===== src/rtl/dma_arbiter.sv =====
// Single-channel memory-to-memory DMA sharing one RAM port with the CPU.
// The CPU normally wins the port; the DMA wins when the CPU is idle or has starved it MAX_WAIT cycles.
//
//   state | meaning
//   IDLE  | no transfer; CPU owns the memory port; DMA_START latches a new job
//   READ  | DMA wants to read src into data_buf
//   WRITE | DMA wants to write data_buf to dst, then advance src/dst/cnt
//   FIN   | one-cycle DONE pulse, then back to IDLE
module dma_arbiter #(
    parameter int MAX_WAIT = 4
) (
    input  logic       CLK,
    input  logic       RESET,
    input  logic       CPU_REQ,
    input  logic       CPU_WRITE,
    input  logic [7:0] CPU_ADDRESS,
    input  logic [7:0] CPU_DATA_IN,
    output logic [7:0] CPU_DATA_OUT,
    output logic       CPU_STALL,
    input  logic       DMA_START,
    input  logic [7:0] DMA_SRC,
    input  logic [7:0] DMA_DST,
    input  logic [7:0] DMA_LEN,
    output logic       BUSY,
    output logic       DONE,
    output logic       MEM_WRITE,
    output logic [7:0] MEM_ADDRESS,
    output logic [7:0] MEM_DATA_IN,
    input  logic [7:0] MEM_DATA_OUT
);

    localparam int WW = (MAX_WAIT < 1) ? 1 : $clog2(MAX_WAIT + 1);
    localparam logic [WW-1:0] WAIT_MAX = WW'(MAX_WAIT);

    typedef enum logic [1:0] {
        IDLE  = 2'd0,
        READ  = 2'd1,
        WRITE = 2'd2,
        FIN   = 2'd3
    } state_t;

    state_t        state;
    logic [7:0]    src;
    logic [7:0]    dst;
    logic [7:0]    cnt;
    logic [7:0]    data_buf;
    logic [WW-1:0] wait_cnt;
    logic          dma_active;
    logic          dma_grant;

    assign CPU_DATA_OUT = MEM_DATA_OUT;

    always_comb begin
        dma_active = (state == READ) || (state == WRITE);
        dma_grant  = dma_active && (!CPU_REQ || (wait_cnt == WAIT_MAX));
        CPU_STALL  = CPU_REQ && dma_grant;
        if (dma_grant) begin
            MEM_ADDRESS = (state == READ) ? src : dst;
            MEM_DATA_IN = data_buf;
            MEM_WRITE   = (state == WRITE);
        end else begin
            MEM_ADDRESS = CPU_ADDRESS;
            MEM_DATA_IN = CPU_DATA_IN;
            // the CPU still owns the port during reset, but no write may reach memory
            MEM_WRITE   = CPU_REQ && CPU_WRITE && !RESET;
        end
    end

    always_ff @(posedge CLK or posedge RESET) begin
        if (RESET) begin
            state    <= IDLE;
            src      <= '0;
            dst      <= '0;
            cnt      <= '0;
            data_buf <= '0;
            wait_cnt <= '0;
            BUSY     <= 1'b0;
            DONE     <= 1'b0;
        end else begin
            case (state)
                IDLE: begin
                    wait_cnt <= '0;
                    if (DMA_START) begin
                        src <= DMA_SRC;
                        dst <= DMA_DST;
                        cnt <= DMA_LEN;
                        if (DMA_LEN == 8'd0) begin
                            state <= FIN;
                            DONE  <= 1'b1;
                        end else begin
                            state <= READ;
                            BUSY  <= 1'b1;
                        end
                    end
                end
                READ: begin
                    if (dma_grant) begin
                        data_buf <= MEM_DATA_OUT;
                        wait_cnt <= '0;
                        state    <= WRITE;
                    end else begin
                        wait_cnt <= wait_cnt + 1'b1;
                    end
                end
                WRITE: begin
                    if (dma_grant) begin
                        src      <= src + 8'd1;
                        dst      <= dst + 8'd1;
                        cnt      <= cnt - 8'd1;
                        wait_cnt <= '0;
                        if (cnt == 8'd1) begin
                            state <= FIN;
                            BUSY  <= 1'b0;
                            DONE  <= 1'b1;
                        end else begin
                            state <= READ;
                        end
                    end else begin
                        wait_cnt <= wait_cnt + 1'b1;
                    end
                end
                FIN: begin
                    wait_cnt <= '0;
                    DONE     <= 1'b0;
                    state    <= IDLE;
                end
                default: begin
                    state <= IDLE;
                    BUSY  <= 1'b0;
                    DONE  <= 1'b0;
                end
            endcase
        end
    end

endmodule


===== config.mk =====
export PLATFORM = ihp-sg13g2
export DESIGN_NAME = dma_arbiter
export DESIGN_NICKNAME = d
export VERILOG_FILES = /design/src/rtl/dma_arbiter.sv
export SDC_FILE = /design/constraint.sdc
export NUM_CORES = 1
export LEC_CHECK = 0
export ABC_AREA = 1
export BUFFER_PORTS_ARGS = -buffer_cell sg13g2_buf_2
export CORE_ASPECT_RATIO = 1.25
export CORE_MARGIN = 22
export CORE_UTILIZATION = 53
export CTS_CLUSTER_SIZE = 4
export DETAILED_ROUTE_END_ITERATION = 6
export GPL_ROUTABILITY_DRIVEN = 0
export HOLD_SLACK_MARGIN = 0.05
export PLACE_DENSITY = 0.82
export SETUP_SLACK_MARGIN = 0.3
export SLEW_MARGIN = 25
export SYNTH_ARGS = -nofsm -noshare
export SYNTH_HDL_FRONTEND = slang
export SYNTH_SLANG_ARGS = --single-unit

===== constraint.sdc =====
create_clock -name CLK -period 1.4 [get_ports CLK]
set_input_delay 0.14 -clock CLK [delete_from_list [all_inputs] [get_ports CLK]]
set_output_delay 0.14 -clock CLK [all_outputs]
set_load 0.05 [all_outputs]

===== ihp-sg13g2_excerpts/config.mk =====
# From ihp-sg13g2/config.mk (excerpt)
# A value set with ?= is a default, which the design's own settings replace.
export DONT_USE_CELLS += \
sg13g2_lgcp_1 \
sg13g2_sighold \
sg13g2_slgcp_1 \
sg13g2_dfrbp_2
export CORE_MARGIN ?= 17.5
export PLACE_DENSITY ?= 0.65
export MIN_ROUTING_LAYER    ?= Metal2
export MAX_ROUTING_LAYER    ?= Metal5

===== ihp-sg13g2_excerpts/tech.lef =====
# From ihp-sg13g2/lef/sg13g2_tech.lef (excerpt)
LAYER Metal2
  TYPE ROUTING ;
  DIRECTION VERTICAL ;
  PITCH 0.48 ;
  WIDTH 0.20 ;
END Metal2
LAYER Metal3
  TYPE ROUTING ;
  DIRECTION HORIZONTAL ;
  PITCH 0.42 ;
  WIDTH 0.20 ;
END Metal3
LAYER Metal4
  TYPE ROUTING ;
  DIRECTION VERTICAL ;
  PITCH 0.48 ;
  WIDTH 0.20 ;
END Metal4
LAYER Metal5
  TYPE ROUTING ;
  DIRECTION HORIZONTAL ;
  PITCH 0.42 ;
  WIDTH 0.20 ;
END Metal5
# From ihp-sg13g2/lef/sg13g2_stdcell.lef (excerpt)
SITE CoreSite
  CLASS CORE ;
  SIZE 0.48 BY 3.78 ;
END CoreSite

===== ihp-sg13g2_excerpts/setRC.tcl =====
# From ihp-sg13g2/setRC.tcl (excerpt)
# kohm/um and pF/um, for estimates until the routed wires are extracted.
set_layer_rc -layer Metal2 -resistance 2.53519E-03 -capacitance 1.69121E-04
set_layer_rc -layer Metal3 -resistance 1.54329E-03 -capacitance 1.82832E-04
set_layer_rc -layer Metal4 -resistance 6.31424E-04 -capacitance 1.66454E-04
set_layer_rc -layer Metal5 -resistance 6.84051E-04 -capacitance 8.57431E-05
set_wire_rc -signal -resistance 2.07259E-03 -capacitance 1.73072E-04
set_wire_rc -clock -resistance 2.48603E-03 -capacitance 1.44812E-04

===== ihp-sg13g2_excerpts/cells.lib =====
/* Excerpt of the cell library that the flow read, with its values unchanged. Cells: for some kinds
   of gate, the type with the most total area after synthesis of run 1. Some cells of the worst
   setup path after layout of run 1 are included. Some of that path's arcs have their delay table,
   with only the index points near the path's slews and loads. The other tables are samples, cut to
   their first index points. Other cells, attributes and tables are omitted. */
/* ihp-sg13g2/lib/sg13g2_stdcell_typ_1p20V_25C.lib */
library (sg13g2_stdcell_typ_1p20V_25C) {
  delay_model : table_lookup;
  capacitive_load_unit (1,pf);
  leakage_power_unit : "1pW";
  time_unit : "1ns";
  voltage_unit : "1V";
  nom_temperature : 25;
  nom_voltage : 1.2;
  operating_conditions (sg13g2_stdcell_typ_1p20V_25C) {
    process : 1;
    temperature : 25;
    voltage : 1.2;
  }
  lu_table_template (TIMING_DELAY_7x7ds1) {
    variable_1 : input_net_transition;
    variable_2 : total_output_net_capacitance;
  }
  power_lut_template (passive_POWER_7x1ds1) {
    variable_1 : input_transition_time;
  }
  cell (sg13g2_a21oi_1) {
    area : 9.072;
    cell_leakage_power : 114.477;
    pin (Y) {
      direction : "output";
      function : "!((A1*A2)+B1)";
    }
    pin (A1) {
      direction : "input";
      capacitance : 0.00301392;
    }
    pin (A2) {
      direction : "input";
      capacitance : 0.00304949;
    }
    pin (B1) {
      direction : "input";
      capacitance : 0.00287829;
    }
  }
  cell (sg13g2_a21oi_2) {
    area : 14.5152;
    pin (Y) {
      direction : "output";
      function : "!((A1*A2)+B1)";
      timing () {
        related_pin : "A1";
        timing_sense : negative_unate;
        timing_type : combinational;
        cell_fall (TIMING_DELAY_7x7ds1) {
          index_1 ("0.0186, 0.0966");
          index_2 ("0.001, 0.0468");
          values ( \
            "0.0360945, 0.133629", \
            "0.0637239, 0.17566" \
          );
        }
      }
    }
    pin (A1) {
      direction : "input";
      capacitance : 0.00581304;
    }
    pin (A2) {
      direction : "input";
      capacitance : 0.00608028;
    }
    pin (B1) {
      direction : "input";
      capacitance : 0.00564011;
    }
  }
  cell (sg13g2_buf_2) {
    area : 9.072;
    pin (X) {
      direction : "output";
      function : "A";
      timing () {
        related_pin : "A";
        timing_sense : positive_unate;
        timing_type : combinational;
        cell_rise (TIMING_DELAY_7x7ds1) {
          index_1 ("0.0186, 0.0966, 0.174");
          index_2 ("0.001, 0.0468");
          values ( \
            "0.0560683, 0.126202", \
            "0.0935084, 0.164723", \
            "0.117733, 0.190429" \
          );
        }
      }
    }
    pin (A) {
      direction : "input";
      capacitance : 0.00261926;
    }
  }
  cell (sg13g2_dfrbpq_1) {
    area : 48.9888;
    cell_leakage_power : 510.516;
    pin (Q) {
      direction : "output";
      function : "IQ";
    }
    pin (CLK) {
      direction : "input";
      capacitance : 0.00276968;
      internal_power () {
        rise_power (passive_POWER_7x1ds1) {
          index_1 ("0.0186, 0.0966, 0.174");
          values ( \
            "0.0110468, 0.0106605, 0.0106869" \
          );
        }
      }
    }
    pin (D) {
      direction : "input";
      capacitance : 0.00141962;
    }
    pin (RESET_B) {
      direction : "input";
      capacitance : 0.00508666;
    }
    ff (IQ,IQN) {
      clear : "RESET_B'";
      clocked_on : "CLK";
      next_state : "D";
    }
  }
  cell (sg13g2_inv_4) {
    area : 10.8864;
    pin (Y) {
      direction : "output";
      function : "!(A)";
      timing () {
        related_pin : "A";
        timing_sense : negative_unate;
        timing_type : combinational;
        cell_fall (TIMING_DELAY_7x7ds1) {
          index_1 ("0.0186, 0.0966, 0.174");
          index_2 ("0.001, 0.0936");
          values ( \
            "0.0162646, 0.0721143", \
            "0.0319803, 0.117677", \
            "0.0399339, 0.151627" \
          );
        }
      }
    }
    pin (A) {
      direction : "input";
      capacitance : 0.0112211;
    }
  }
  cell (sg13g2_mux2_1) {
    area : 18.144;
    cell_leakage_power : 246.339;
    pin (X) {
      direction : "output";
      function : "(!S*A0)+(S*A1)";
    }
    pin (A0) {
      direction : "input";
      capacitance : 0.00278055;
    }
    pin (A1) {
      direction : "input";
      capacitance : 0.00288461;
    }
    pin (S) {
      direction : "input";
      capacitance : 0.00505031;
    }
  }
  cell (sg13g2_nand2_1) {
    area : 7.2576;
    cell_leakage_power : 81.2456;
    pin (Y) {
      direction : "output";
      function : "!(A*B)";
    }
    pin (A) {
      direction : "input";
      capacitance : 0.00288593;
    }
    pin (B) {
      direction : "input";
      capacitance : 0.00297812;
    }
  }
  cell (sg13g2_nand2_2) {
    area : 10.8864;
    pin (Y) {
      direction : "output";
      function : "!(A*B)";
      timing () {
        related_pin : "A";
        timing_sense : negative_unate;
        timing_type : combinational;
        cell_rise (TIMING_DELAY_7x7ds1) {
          index_1 ("0.0186, 0.0966");
          index_2 ("0.001, 0.0468");
          values ( \
            "0.0204448, 0.0866931", \
            "0.0389719, 0.129352" \
          );
        }
      }
    }
    pin (A) {
      direction : "input";
      capacitance : 0.00559162;
    }
    pin (B) {
      direction : "input";
      capacitance : 0.00571313;
    }
  }
  cell (sg13g2_nor2b_2) {
    area : 12.7008;
    pin (Y) {
      direction : "output";
      function : "!(A+!B_N)";
      timing () {
        related_pin : "A";
        timing_sense : negative_unate;
        timing_type : combinational;
        cell_rise (TIMING_DELAY_7x7ds1) {
          index_1 ("0.0186, 0.0966, 0.174");
          index_2 ("0.001, 0.0468");
          values ( \
            "0.0307219, 0.166918", \
            "0.0513053, 0.202243", \
            "0.0617032, 0.235822" \
          );
        }
      }
    }
    pin (A) {
      direction : "input";
      capacitance : 0.00567165;
    }
    pin (B_N) {
      direction : "input";
      capacitance : 0.00268047;
    }
  }
  cell (sg13g2_o21ai_1) {
    area : 9.072;
    cell_leakage_power : 126.64;
    pin (Y) {
      direction : "output";
      function : "!((A1+A2)*B1)";
    }
    pin (A1) {
      direction : "input";
      capacitance : 0.00337155;
    }
    pin (A2) {
      direction : "input";
      capacitance : 0.0033406;
    }
    pin (B1) {
      direction : "input";
      capacitance : 0.00320963;
    }
  }
}

* Word level (Yosys, flattened, before mapping)
Index checks and enable logic that the tools add are counted.
** Word-level totals
- Memories :: 0
- Input bits :: 53
- Memory bits (read-only) :: 0
- Output and inout port bits :: 28
- Word-level logic and storage cells :: 73
- Bits in registers :: 39
- Latch bits :: 0
- RAM bits :: 0
** Cells by class
- Bitwise operators :: 0
- Eq/ne operators :: 11
- $add $sub $neg :: 4
- Shifts and indexed selects :: 0
- $mul :: 0
- Muxes and demuxes :: 31
- Reduce and logical (&&, ||, !) cells :: 19
- Div/mod/pow operators :: 0
- $lt $le $gt $ge :: 0
** Operators by type and width (count)
- 2-to-1 mux 8 bit :: 9
- case mux 8 bit (2 select lines) :: 3
- adder 8 x 1 -> 8 bit, second input constant :: 2
- 2-to-1 mux 2 bit :: 5
- != test 2 bit, second input constant :: 5
- AND reduction 5 bit :: 2
- 2-to-1 mux 1 bit :: 9
- == test 8 x 1 -> 1 bit, second input constant :: 1
- zero test 8 bit :: 1
- case mux 2 bit (4 select lines) :: 1
- subtractor 8 x 1 -> 8 bit, second input constant :: 1
- case mux 3 bit (2 select lines) :: 1
- AND reduction 3 bit :: 2
- == test 2 bit, second input constant :: 2
- logical AND 1 bit :: 4
- OR reduction 2 bit :: 2
- adder 3 x 1 -> 3 bit, second input constant :: 1
- == test 3 bit, second input constant :: 1
- 2-to-1 mux 3 bit :: 1
- case mux 1 bit (3 select lines) :: 1
- nonzero test 3 bit :: 1
- == test 2 x 1 -> 1 bit, second input constant :: 1
- zero test 1 bit :: 2
- zero test 2 bit :: 1
- 5 further kinds :: 6

* Depth between registers and ports, before layout
Gate-level depths: netlist of run 1.
- Depth in word-level cells :: 5
- Depth in mapped cells :: 10
- Depth with buffers taken out :: 9

* Least setup slack after synthesis of run 1
OpenSTA, ideal clock, no wires.
- Kind :: input-to-output
- Start :: in RESET
- End :: out MEM_WRITE
- Stages on the path :: 3
- Path slack :: 0.107 ns
- Buffers on the path :: 0
- Data arrival time :: 1.153 ns
- Data required time :: 1.260 ns
- Cells stage by stage :: inv_1 nand4_1 nand2_1
** Between the ends
- Word-level cells in the longest chain between the ends :: 3
** Ends and longest elaborated chain
- from (decl) :: line 13 : input logic RESET,
- zero test 1 bit (no line)
- logical AND 1 bit :: line 65 : MEM_WRITE = CPU_REQ && CPU_WRITE && !RESET;
- 2-to-1 mux 1 bit :: line 57 : if (dma_grant) begin
- to (decl) :: line 26 : output logic MEM_WRITE,
Every way passes these cells.

* Final worst setup path of run 1
- Start :: reg wait_cnt[0]
- End :: reg src[3]
** Between the ends
- Word-level cells in the longest chain between the ends :: 5
** Ends and longest elaborated chain
- from (decl) :: line 47 : logic [WW-1:0] wait_cnt;
- from (signal assigned) :: line 102 : wait_cnt <= wait_cnt + 1'b1;
- from (signal assigned) :: line 119 : wait_cnt <= wait_cnt + 1'b1;
- == test 3 bit :: line 55 : dma_grant = dma_active && (!CPU_REQ || (wait_cnt == WAIT_MAX));
- logical OR 1 bit :: line 55
- logical AND 1 bit :: line 55
- != test 2 bit (no line)
- AND reduction 3 bit (no line)
- to (signal assigned) :: line 107 : src <= src + 8'd1;
- to (decl) :: line 43 : logic [7:0] src;
Every way passes these cells.
A chain may end at the register's enable or synchronous reset.

* Cells and area after synthesis of run 1, for the excerpt's cell types
** Cells by type
- dfrbpq_1 :: count 39, total area 1910.6 µm²
- nand2_1 :: count 64, total area 464.5 µm²
- o21ai_1 :: count 39, total area 353.8 µm²
- a21oi_1 :: count 32, total area 290.3 µm²
- mux2_1 :: count 13, total area 235.9 µm²
- buf_2 :: count 3, total area 27.2 µm²
- nand2_2 :: count 2, total area 21.8 µm²
- a21oi_2 :: count 1, total area 14.5 µm²
- types not in the excerpt (21) :: count 130, total area 1161.0 µm²
- total :: count 323, total area 4479.5 µm²

* Slew, load and delay along the final worst setup path of run 1
Extracted parasitics: loads include the wires, and delays are computed at the effective capacitance, not at the whole load.
** Start of the path
- Kind :: reg-to-reg
- Launch clock arrival :: 0.2202 ns
** Arcs
- dfrbpq_2 :: timing arc CLK->Q, transitions rise->fall, wire delay to the input 0.0000 ns, slew at the input 0.0384 ns, fanout 2, load capacitance 0.0104 pF, arc delay 0.1890 ns, arrival at the output 0.4092 ns
- nor2_2 :: timing arc A->Y, transitions fall->rise, wire delay to the input 0.0000 ns, slew at the input 0.0295 ns, fanout 2, load capacitance 0.0108 pF, arc delay 0.0722 ns, arrival at the output 0.4815 ns
- a21oi_2 :: timing arc A1->Y, transitions rise->fall, wire delay to the input 0.0001 ns, slew at the input 0.0627 ns, fanout 2, load capacitance 0.0092 pF, arc delay 0.0706 ns, arrival at the output 0.5522 ns
- buf_1 :: timing arc A->X, transitions fall->fall, wire delay to the input 0.0001 ns, slew at the input 0.0519 ns, fanout 1, load capacitance 0.0048 pF, arc delay 0.0762 ns, arrival at the output 0.6285 ns
- buf_2 :: timing arc A->X, transitions fall->fall, wire delay to the input 0.0000 ns, slew at the input 0.0256 ns, fanout 3, load capacitance 0.0153 pF, arc delay 0.0835 ns, arrival at the output 0.7120 ns
- nand2_2 :: timing arc A->Y, transitions fall->rise, wire delay to the input 0.0002 ns, slew at the input 0.0355 ns, fanout 2, load capacitance 0.0124 pF, arc delay 0.0421 ns, arrival at the output 0.7543 ns
- nand2_2 :: timing arc A->Y, transitions rise->fall, wire delay to the input 0.0002 ns, slew at the input 0.0426 ns, fanout 2, load capacitance 0.0106 pF, arc delay 0.0566 ns, arrival at the output 0.8110 ns
- nor2_2 :: timing arc B->Y, transitions fall->rise, wire delay to the input 0.0001 ns, slew at the input 0.0458 ns, fanout 6, load capacitance 0.0240 pF, arc delay 0.1127 ns, arrival at the output 0.9238 ns
- buf_2 :: timing arc A->X, transitions rise->rise, wire delay to the input 0.0005 ns, slew at the input 0.1146 ns, fanout 1, load capacitance 0.0126 pF, arc delay 0.1173 ns, arrival at the output 1.0415 ns
- inv_4 :: timing arc A->Y, transitions rise->fall, wire delay to the input 0.0001 ns, slew at the input 0.0398 ns, fanout 4, load capacitance 0.0336 pF, arc delay 0.0429 ns, arrival at the output 1.0845 ns
- buf_1 :: timing arc A->X, transitions fall->fall, wire delay to the input 0.0002 ns, slew at the input 0.0345 ns, fanout 1, load capacitance 0.0093 pF, arc delay 0.0798 ns, arrival at the output 1.1645 ns
- nor2b_2 :: timing arc A->Y, transitions fall->rise, wire delay to the input 0.0002 ns, slew at the input 0.0378 ns, fanout 2, load capacitance 0.0181 pF, arc delay 0.0877 ns, arrival at the output 1.2524 ns
- nor2_1 :: timing arc B->Y, transitions rise->fall, wire delay to the input 0.0003 ns, slew at the input 0.0912 ns, fanout 1, load capacitance 0.0052 pF, arc delay 0.0557 ns, arrival at the output 1.3084 ns
- nor2_1 :: timing arc B->Y, transitions fall->rise, wire delay to the input 0.0000 ns, slew at the input 0.0361 ns, fanout 1, load capacitance 0.0042 pF, arc delay 0.0599 ns, arrival at the output 1.3684 ns
** At the end point
- Data arrival time :: 1.3684 ns
- Data required time :: 1.5004 ns
- Path slack :: 0.1320 ns

==> results of run 1 <==
final cells by class:
cell class              instances  area, µm²
inverters                      33      203.2
fillers                       356       1976
multi-input cells             229       2270
clock inverters                 1      5.443
clock buffers                   9      130.6
flip-flops and latches         39       1916
repair buffers                153       1876
critical path: cells and delay by family, from the launching register on:
family / cells / cell delay, ns
compound gates: 1 / 0.07
buf+inv: 5 / 0.40
flops: 1 / 0.19
simple gates: 7 / 0.49
final timing paths:
kind,end,depth (start not counted)
worst max-delay path,src[3],13
worst min-delay path,dst[2],3
worst max register to register,src[3],13
worst min register to register,DONE,2
max in group asynchronous,cnt[0],4
min in group asynchronous,wait_cnt[0],3
state kept, by name, summed over array words and instances (netlist names):
| register | flops |
|---|---|
| BUSY | 1 |
| DONE | 1 |
| cnt | 8 |
| data_buf | 8 |
| dst | 8 |
| src | 8 |
| state | 2 |
| wait_cnt | 3 |
stage by stage:
stage	area [µm²]	instances	hold slack (ns)	total power [µW]
6_report	6401	464	0.09520	6722
5_1_grt	6401	464	0.06979	7063
4_1_cts	5995	447	0.07720	6123
3_5_place_dp	5311	422	0.2725	5021
3_3_place_gp	5303	421	0.2562	4950
2_1_floorplan	4543	323	0.2454	4447
per-layer routing:
| layer | vias to the layer above | wire length, µm | GRT usage |
|---|---|---|---|
| Metal4 | 4 | 727 | 0.001016 |
| Metal1 | 1376 | - | - |
| Metal3 | 104 | 4872 | 0.1176 |
| Metal5 | - | 11 | 0 |
| Metal2 | 1197 | 5898 | 0.2119 |
cells by family after synthesis:
logic type / Yosys count
multiplexers: 13
buffers and inverters: 55
flip-flops: 39
AO/OA/AOI/OAI: 80
AND/OR/NAND/NOR: 134
XOR/XNOR: 2
Yosys cell counts, drive strengths merged:
library cell	n
xnor2	1
buf	22
a21oi	33
nand3	8
dfrbpq	39
a22oi	7
and3	1
a21o	1
xor2	1
nand2	66
nor4	2
nand3b	2
nor3	5
nand2b	9
mux2	13
inv	33
nor2b	4
nand4	5
o21ai	39
nor2	32
report_power, final:
group | internal [µW] | switching (µW) | total, µW
Combinational | 1820 | 1910 | 3720
Sequential | 2250 | 269 | 2520
Clock | 237 | 242 | 479
Total | 4310 | 2420 | 6720
timing repair:
action	4_1_cts	5_1_grt
resized for setup	76	39
setup endpoints to repair	44	51
hold buffers	0	0
setup buffers	15	17
pin swaps	6	17
==> impl_metrics.toml, run 1 <==
[yosys]
synth_compound_area_frac = 0.1668
synth-seq-cells = 39
yosysSeqAreaShare = 0.4265
synth_xor_xnor_area_share = 0.006481
post_synth_and_or_nand_nor_area_fraction = 0.2418
syn_nets = 376
avgSynthCellArea_um2 = 13.87
synth_comb_area_leader = "simple AND/OR/NAND/NOR gates"
synth_cell_types = 29
synth_mux_area_frac = 0.05266
yosysWarnings = 1
synthTopCellsByArea = "dfrbpq_1 (43%), nand2_1 (10%), o21ai_1 (7.9%)"
syn_area_mm2 = 0.004480
yosys.area.top_type = "dfrbpq_1"
synth.top_cell.area_share = 0.4265
synth_cells = 323

[route]
wire_per_inst_um = 24.80
drtAntennaViolNets = 0
viasPerCell = 5.778
drt_first_pass_iters = 4
drtIter0Drc = 205
wirelength_mm = 11.51
via_count = 2681
drc = 0

[layout]
diodes = 0
drive_gt1_frac = 0.3685
final_common_cell = "buf_2"
final_core_util = 0.7641
final_cell_mix = "buf_2 (73), nand2_1 (57), buf_1 (43)"
areaGrowthSynthToFinish_pct = 42.89
nets = 518

[worst_hold_path]
hp-class = "in2reg"
min_from = "DMA_DST[2]"

[setup_path]
path_max_fanout = 6
worstSetupStartpointType = "register"
rrSetupSlack_ns = 0.13
worstSetupStartpoint = "wait_cnt[0]"
worst_path_largest_cell_delay_ns = 0.19
worstPathRequired_ns = 1.50
cp_data_arrival_time_ns = 1.37
rr_startpoint = "wait_cnt[0]"
crit_type = "reg2reg"
crit_path_end_kind = "register"
crit_chain = "nor2_2, a21oi_2, buf_1, buf_2, nand2_2, nand2_2, nor2_2, buf_2, inv_4, buf_1, nor2b_2, nor2_1, nor2_1"
crit_slowest_cell = "dfrbpq_2"

[sta]
layout_min_cycle_time_ns = 1.268
setup_viol = 0
period_share = 0.9058
fin_worst_skew_ns = 0.006208
rsz0062_at_grt = "true"
hold_viol_final = 0
drv_fanout = 0
setup_ws_ns = 0.1319
slew_viol_final = 0
tns_ns = 0
fmax_mhz = 788.6
slew-limit-headroom = 0.9046
max_slew.worst_pin.slew_ns = 0.2392

[clocking]
clk_pin_slew_ns = 0.04
cts.sinks = 39
clockRootBuffer = "buf_4"
clock_latency_ns = 0.23
cts_buffers = 9
htreeDepth = 3
cts_buffer_depth = 2
tritoncts = "done"

[floorplan]
rows = 27
coreArea_mm2 = 0.008377
start_util = 0.5348
dieArea_mm2 = 0.01853
tap_cells = 0
ios = 81
chipHeight_um = 146.8
die_width_um = 126.2

[global_route]
grt_first_pass_wirelength_mm = 16.23
grt_max_degree = 9
grt_overflow_total = 0
antenna_found_initial = 0
grt_pass1_vias = 2528
track_usage = 0.07970

[job]
cap_viol_max_count = 0

[placement]
dp_hpwl_mm = 8.032
dp_slack_ns = 0.08073
io_buffers = 80

[pwr]
ir_worst_vdd_v = 0.01382
cellLeakagePower_uw = 0.1848
power.density_mw_per_mm2 = 1050

[outcome]
run_status = "complete, no violations"
(Power assumes the default switching activity.)
==> inputs of run 2 (changes only) <==
CORE_MARGIN = 20   (was 22)
HOLD_SLACK_MARGIN = 0.12   (was 0.05)
RECOVER_POWER = 50   (was not set)
==> run 2 against run 1 <==
Against the previous run:
- critical path depth decreased by 4
- combinational power shrank 9.9%
- non-clock buffer count down 5
- first-iteration DRC count fell by 0.49%
- worst setup slack got worse by 0.057 ns
- critical path type is now reg2out
- critical endpoint is now MEM_ADDRESS[0]
==> impl_metrics.toml, run 2 (synthesis results as in run 1) <==
[route]
via_count = 2604
wire_per_inst_um = 24.42
wirelength_mm = 11.21
drc = 0
viasPerCell = 5.673
drt_first_pass_iters = 4
drtAntennaViolNets = 0
drtIter0Drc = 204

[floorplan]
die_width_um = 122.2
rows = 26
dieArea_mm2 = 0.01745
tap_cells = 0
chipHeight_um = 142.8
ios = 81
coreArea_mm2 = 0.008020
start_util = 0.5586

[sta]
setup_ws_ns = 0.07529
slew-limit-headroom = 0.8978
fmax_mhz = 754.9
max_slew.worst_pin.slew_ns = 0.2563
drv_fanout = 0
setup_viol = 0
period_share = 0.9462
layout_min_cycle_time_ns = 1.325
rsz0062_at_grt = "true"
timing.hold.ws_ns = 0.1331
tns_ns = 0
fin_worst_skew_ns = 0.003437
slew_viol_final = 0
hold_viol_final = 0

[placement]
dp_slack_ns = 0.06149
dp_cells = 418
dpl_cell_area_mm2 = 0.005264
io_buffers = 80
dp_hpwl_mm = 7.961

[global_route]
track_usage = 0.08778
grt_overflow_total = 0
grt_max_degree = 9
antenna_found_initial = 0
grt_pass1_vias = 2554
grt_first_pass_wirelength_mm = 16.75

[setup_path]
cp_data_arrival_time_ns = 1.18
rrSetupSlack_ns = 0.14
crit_type = "reg2out"
rr_startpoint = "state[1]"
crit_path_end_kind = "output port"
rr_endpoint = "src[3]"
worst_r2r_path_depth = 9
worstPathRequired_ns = 1.26
worstSetupStartpointType = "register"
path_max_fanout = 5

[clocking]
cts_buffers = 9
clk_pin_slew_ns = 0.04
htreeDepth = 3
clockRootBuffer = "buf_4"
cts_buffer_depth = 2
tritoncts = "done"
clock_latency_ns = 0.22
cts.sinks = 39

[layout]
diodes = 0
postLayoutCellArea_mm2 = 0.006242
nets = 513
final_cell_mix = "nand2_1 (61), buf_2 (61), buf_1 (44)"
final_cells = 459
areaGrowthSynthToFinish_pct = 39.33
drive_gt1_frac = 0.2963

[outcome]
run_status = "complete, no violations"

[pwr]
cellLeakagePower_uw = 0.1665
power_frac_seq = 0.396
power.density_mw_per_mm2 = 1018
swShare = 0.3606
p_switching_uw = 2292
clkPwrFrac = 0.076
ir_worst_vdd_v = 0.008413
p_comb_frac = 0.528
internal-power_uw = 4063

[worst_hold_path]
hold_end = "cnt[4]"
min_from = "DMA_LEN[4]"
hp-class = "in2reg"
hold_depth = 3

[job]
cap_viol_max_count = 0
run 2: worst max-delay path by stage:
stage | start | to | cells after the start
3_5_place_dp | wait_cnt[0] | MEM_ADDRESS[6] | 9
2_1_floorplan | wait_cnt[0] | CPU_STALL | 6
6_report | state[1] | MEM_ADDRESS[0] | 9
5_1_grt | state[1] | MEM_ADDRESS[1] | 9
4_1_cts | wait_cnt[0] | MEM_ADDRESS[4] | 9
3_3_place_gp | wait_cnt[0] | MEM_ADDRESS[7] | 9
run 2: per-stage QoR:
step	util	total power (µW)
6_report	0.7783	6355
5_1_grt	0.7783	6692
4_1_cts	0.7652	6173
3_5_place_dp	0.6563	4993
3_3_place_gp	0.6563	4926
2_1_floorplan	-	4447
run 2: area by class of cell:
type / instances / area (µm²)
multi-input cells: 229 / 2192
flip-flops and latches: 39 / 1916
clock buffers: 9 / 130.6
inverters: 33 / 197.8
repair buffers: 148 / 1800
fillers: 345 / 1778
clock inverters: 1 / 5.443
run 2: per-layer routing:
metal,wire [µm],vias to the layer above,global-route usage
Metal1,-,1364,-
Metal5,0,-,0
Metal3,4602,54,0.1208
Metal4,348,0,0.0005453
Metal2,6257,1186,0.2437
run 2: worst max-delay path, stage by stage, from the launching register on:
cell      delay, ns
dfrbpq_1       0.27
inv_8          0.04
nor2_2         0.08
nand2_2        0.08
nand2_2        0.09
buf_2          0.10
buf_8          0.08
nor2_2         0.04
a21oi_2        0.07
buf_8          0.10
run 2: what timing repair did:
action / in CTS / in global routing
gates resized for setup: 74 / 15
pin swaps: 5 / 7
endpoints found under the setup margin: 51 / 52
setup buffers: 16 / 5
hold endpoints to repair: 10 / 0
hold buffers: 10 / 0
run 2: power groups by stage:
stage	clock network, µW	registers (µW)	logic [µW]
global placement	0	2510	2420
finish	482	2520	3350
CTS	487	2510	3180
floorplan	0	2480	1960
global route	522	2560	3610
detailed placement	0	2520	2480
==> inputs of run 3 (changes only) <==
CORE_UTILIZATION = 48   (was 53)
PLACE_DENSITY = 0.78   (was 0.82)
clock period = 1.1 ns   (was 1.4 ns; I/O delays follow)
==> run 3 against run 2 <==
Against the previous run:
- the flow now finishes with violations (setup timing)
- flip-flop and latch count unchanged
- wire length increased by 30%
- critical path type unchanged
- via count grew 17%
- global-route usage grew 1.1 points
- power increased by 58%
- clock skew is 0.0063 ns higher
- combinational power is 84% higher
- core utilization is 9.7 points higher
- cell count up 11%
- count of clock-buffer cells in the layout unchanged
==> impl_metrics.toml, run 3 (synthesis results as in run 1) <==
[floorplan]
ios = 81
tap_cells = 0
rows = 27
chipHeight_um = 148.0
coreArea_mm2 = 0.008769
dieArea_mm2 = 0.01871
start_util = 0.5109
die_width_um = 126.4

[setup_path]
worst_r2r_path_depth = 11
rr_endpoint = "BUSY"
worstSetupStartpointType = "register"
worstSetupStartpoint = "wait_cnt[1]"
crit_end = "MEM_ADDRESS[7]"
rr_startpoint = "wait_cnt[1]"
path_max_fanout = 8
crit_type = "reg2out"
cp_data_arrival_time_ns = 1.16
crit_path_end_kind = "output port"
worstPathRequired_ns = 0.99
rrSetupSlack_ns = -0.16

[pwr]
ir_worst_vdd_v = 0.03534
power.density_mw_per_mm2 = 1311
cellLeakagePower_uw = 0.1727
finalPower_uw = 10070

[route]
via_count = 3042
drc = 0
viasPerCell = 5.988
drtAntennaViolNets = 0
drt_first_pass_iters = 4
wirelength_mm = 14.60
wire_per_inst_um = 28.74
drtIter0Drc = 250

[clocking]
cts_buffer_depth = 2
tritoncts = "done"
clock_latency_ns = 0.23
htreeDepth = 3
clockRootBuffer = "buf_4"
clk_pin_slew_ns = 0.04
cts.sinks = 39
cts_buffers = 9

[global_route]
antenna_found_initial = 0
grt_max_degree = 9
grt_first_pass_wirelength_mm = 20.19
track_usage = 0.09913
grt_overflow_total = 0
grt_pass1_vias = 2866

[sta]
slew_viol_final = 0
period_share = 1.151
layout_min_cycle_time_ns = 1.266
hold_viol_final = 0
setup_viol = 50
fin_worst_skew_ns = 0.009705
setup_ws_ns = -0.1659
rsz0062_at_grt = "true"
slew-limit-headroom = 0.9005
timing.hold.ws_ns = 0.1330
max_slew.worst_pin.slew_ns = 0.2494
fmax_mhz = 789.9
drv_fanout = 0

[worst_hold_path]
hp-class = "in2reg"

[layout]
final_core_util = 0.8754
final_cells = 508
final_common_cell = "buf_2"
final_cell_mix = "buf_2 (69), buf_1 (53), nand2_1 (44)"
diodes = 0
nets = 562
seqCellArea_mm2 = 0.001918
multi_input_area_mm2 = 0.002448
areaGrowthSynthToFinish_pct = 71.36
fill_cells = 243
drive_gt1_frac = 0.4449

[placement]
dp_cells = 429
io_buffers = 80
dp_hpwl_mm = 8.376

[outcome]
violations = "setup timing"
run_status = "finished, violations left"

[job]
cap_viol_max_count = 0
[run 3: through the flow]
stage | worst slack, ns | setup TNS, ns | instance area, µm²
2_1_floorplan | 0.01376 | 0 | 4788
3_3_place_gp | -0.006724 | -0.007949 | 5665
3_5_place_dp | -0.03431 | -0.2328 | 5665
4_1_cts | -0.1449 | -2.403 | 7147
5_1_grt | -0.2561 | -9.183 | 7677
6_report | -0.1659 | -5.344 | 7677
[run 3: area by class of cell]
class,count,area share
Timing Repair Buffer,197,0.3829
Multi-Input combinational cell,229,0.3188
Sequential cell,39,0.2498
Inverter,33,0.03073
Clock buffer,9,0.01702
Clock inverter,1,0.0007091
[run 3: power by group]
group / switching (µW) / internal [µW]
Clock: 344 / 303
Sequential: 367 / 2870
Combinational: 2940 / 3240
Total: 3650 / 6410
[run 3: repair_timing]
| item | 4_1_cts | 5_1_grt |
|---|---|---|
| hold endpoints to repair | 22 | 1 |
| hold buffers | 22 | 1 |
| gates resized for setup | 108 | 49 |
| setup buffers | 25 | 21 |
| endpoints found under the setup margin | 57 | 57 |
| pin swaps | 21 | 22 |
[run 3: worst max-delay path: stages (launching register included)]
cell and delay (ns):
dfrbpq_2 0.19, nor2_2 0.07, a21oi_2 0.08, inv_2 0.05
nand2_2 0.06, nand2_2 0.07, buf_8 0.10, buf_16 0.08
nor2_2 0.03, a21oi_2 0.08, buf_8 0.11
[run 3: metal layers]
| metal | wire length [µm] | track usage | share of wire |
|---|---|---|---|
| Metal5 | 57 | 0 | 0.0039 |
| Metal4 | 1152 | 0.003034 | 0.079 |
| Metal3 | 5588 | 0.1343 | 0.38 |
| Metal2 | 7804 | 0.2779 | 0.53 |
[run 3: how the worst min path moves through the flow]
stage                     depth (start not counted)  slack [ns]      to        from
after floorplan                                   2        0.21  src[2]  DMA_SRC[2]
after global placement                            2        0.28    DONE        DONE
after detailed placement                          2        0.29  dst[2]      dst[2]
after CTS                                         3        0.13  dst[6]  DMA_DST[6]
after global routing                              3        0.12  dst[1]  DMA_DST[1]
final                                             3        0.13  dst[1]  DMA_DST[1]
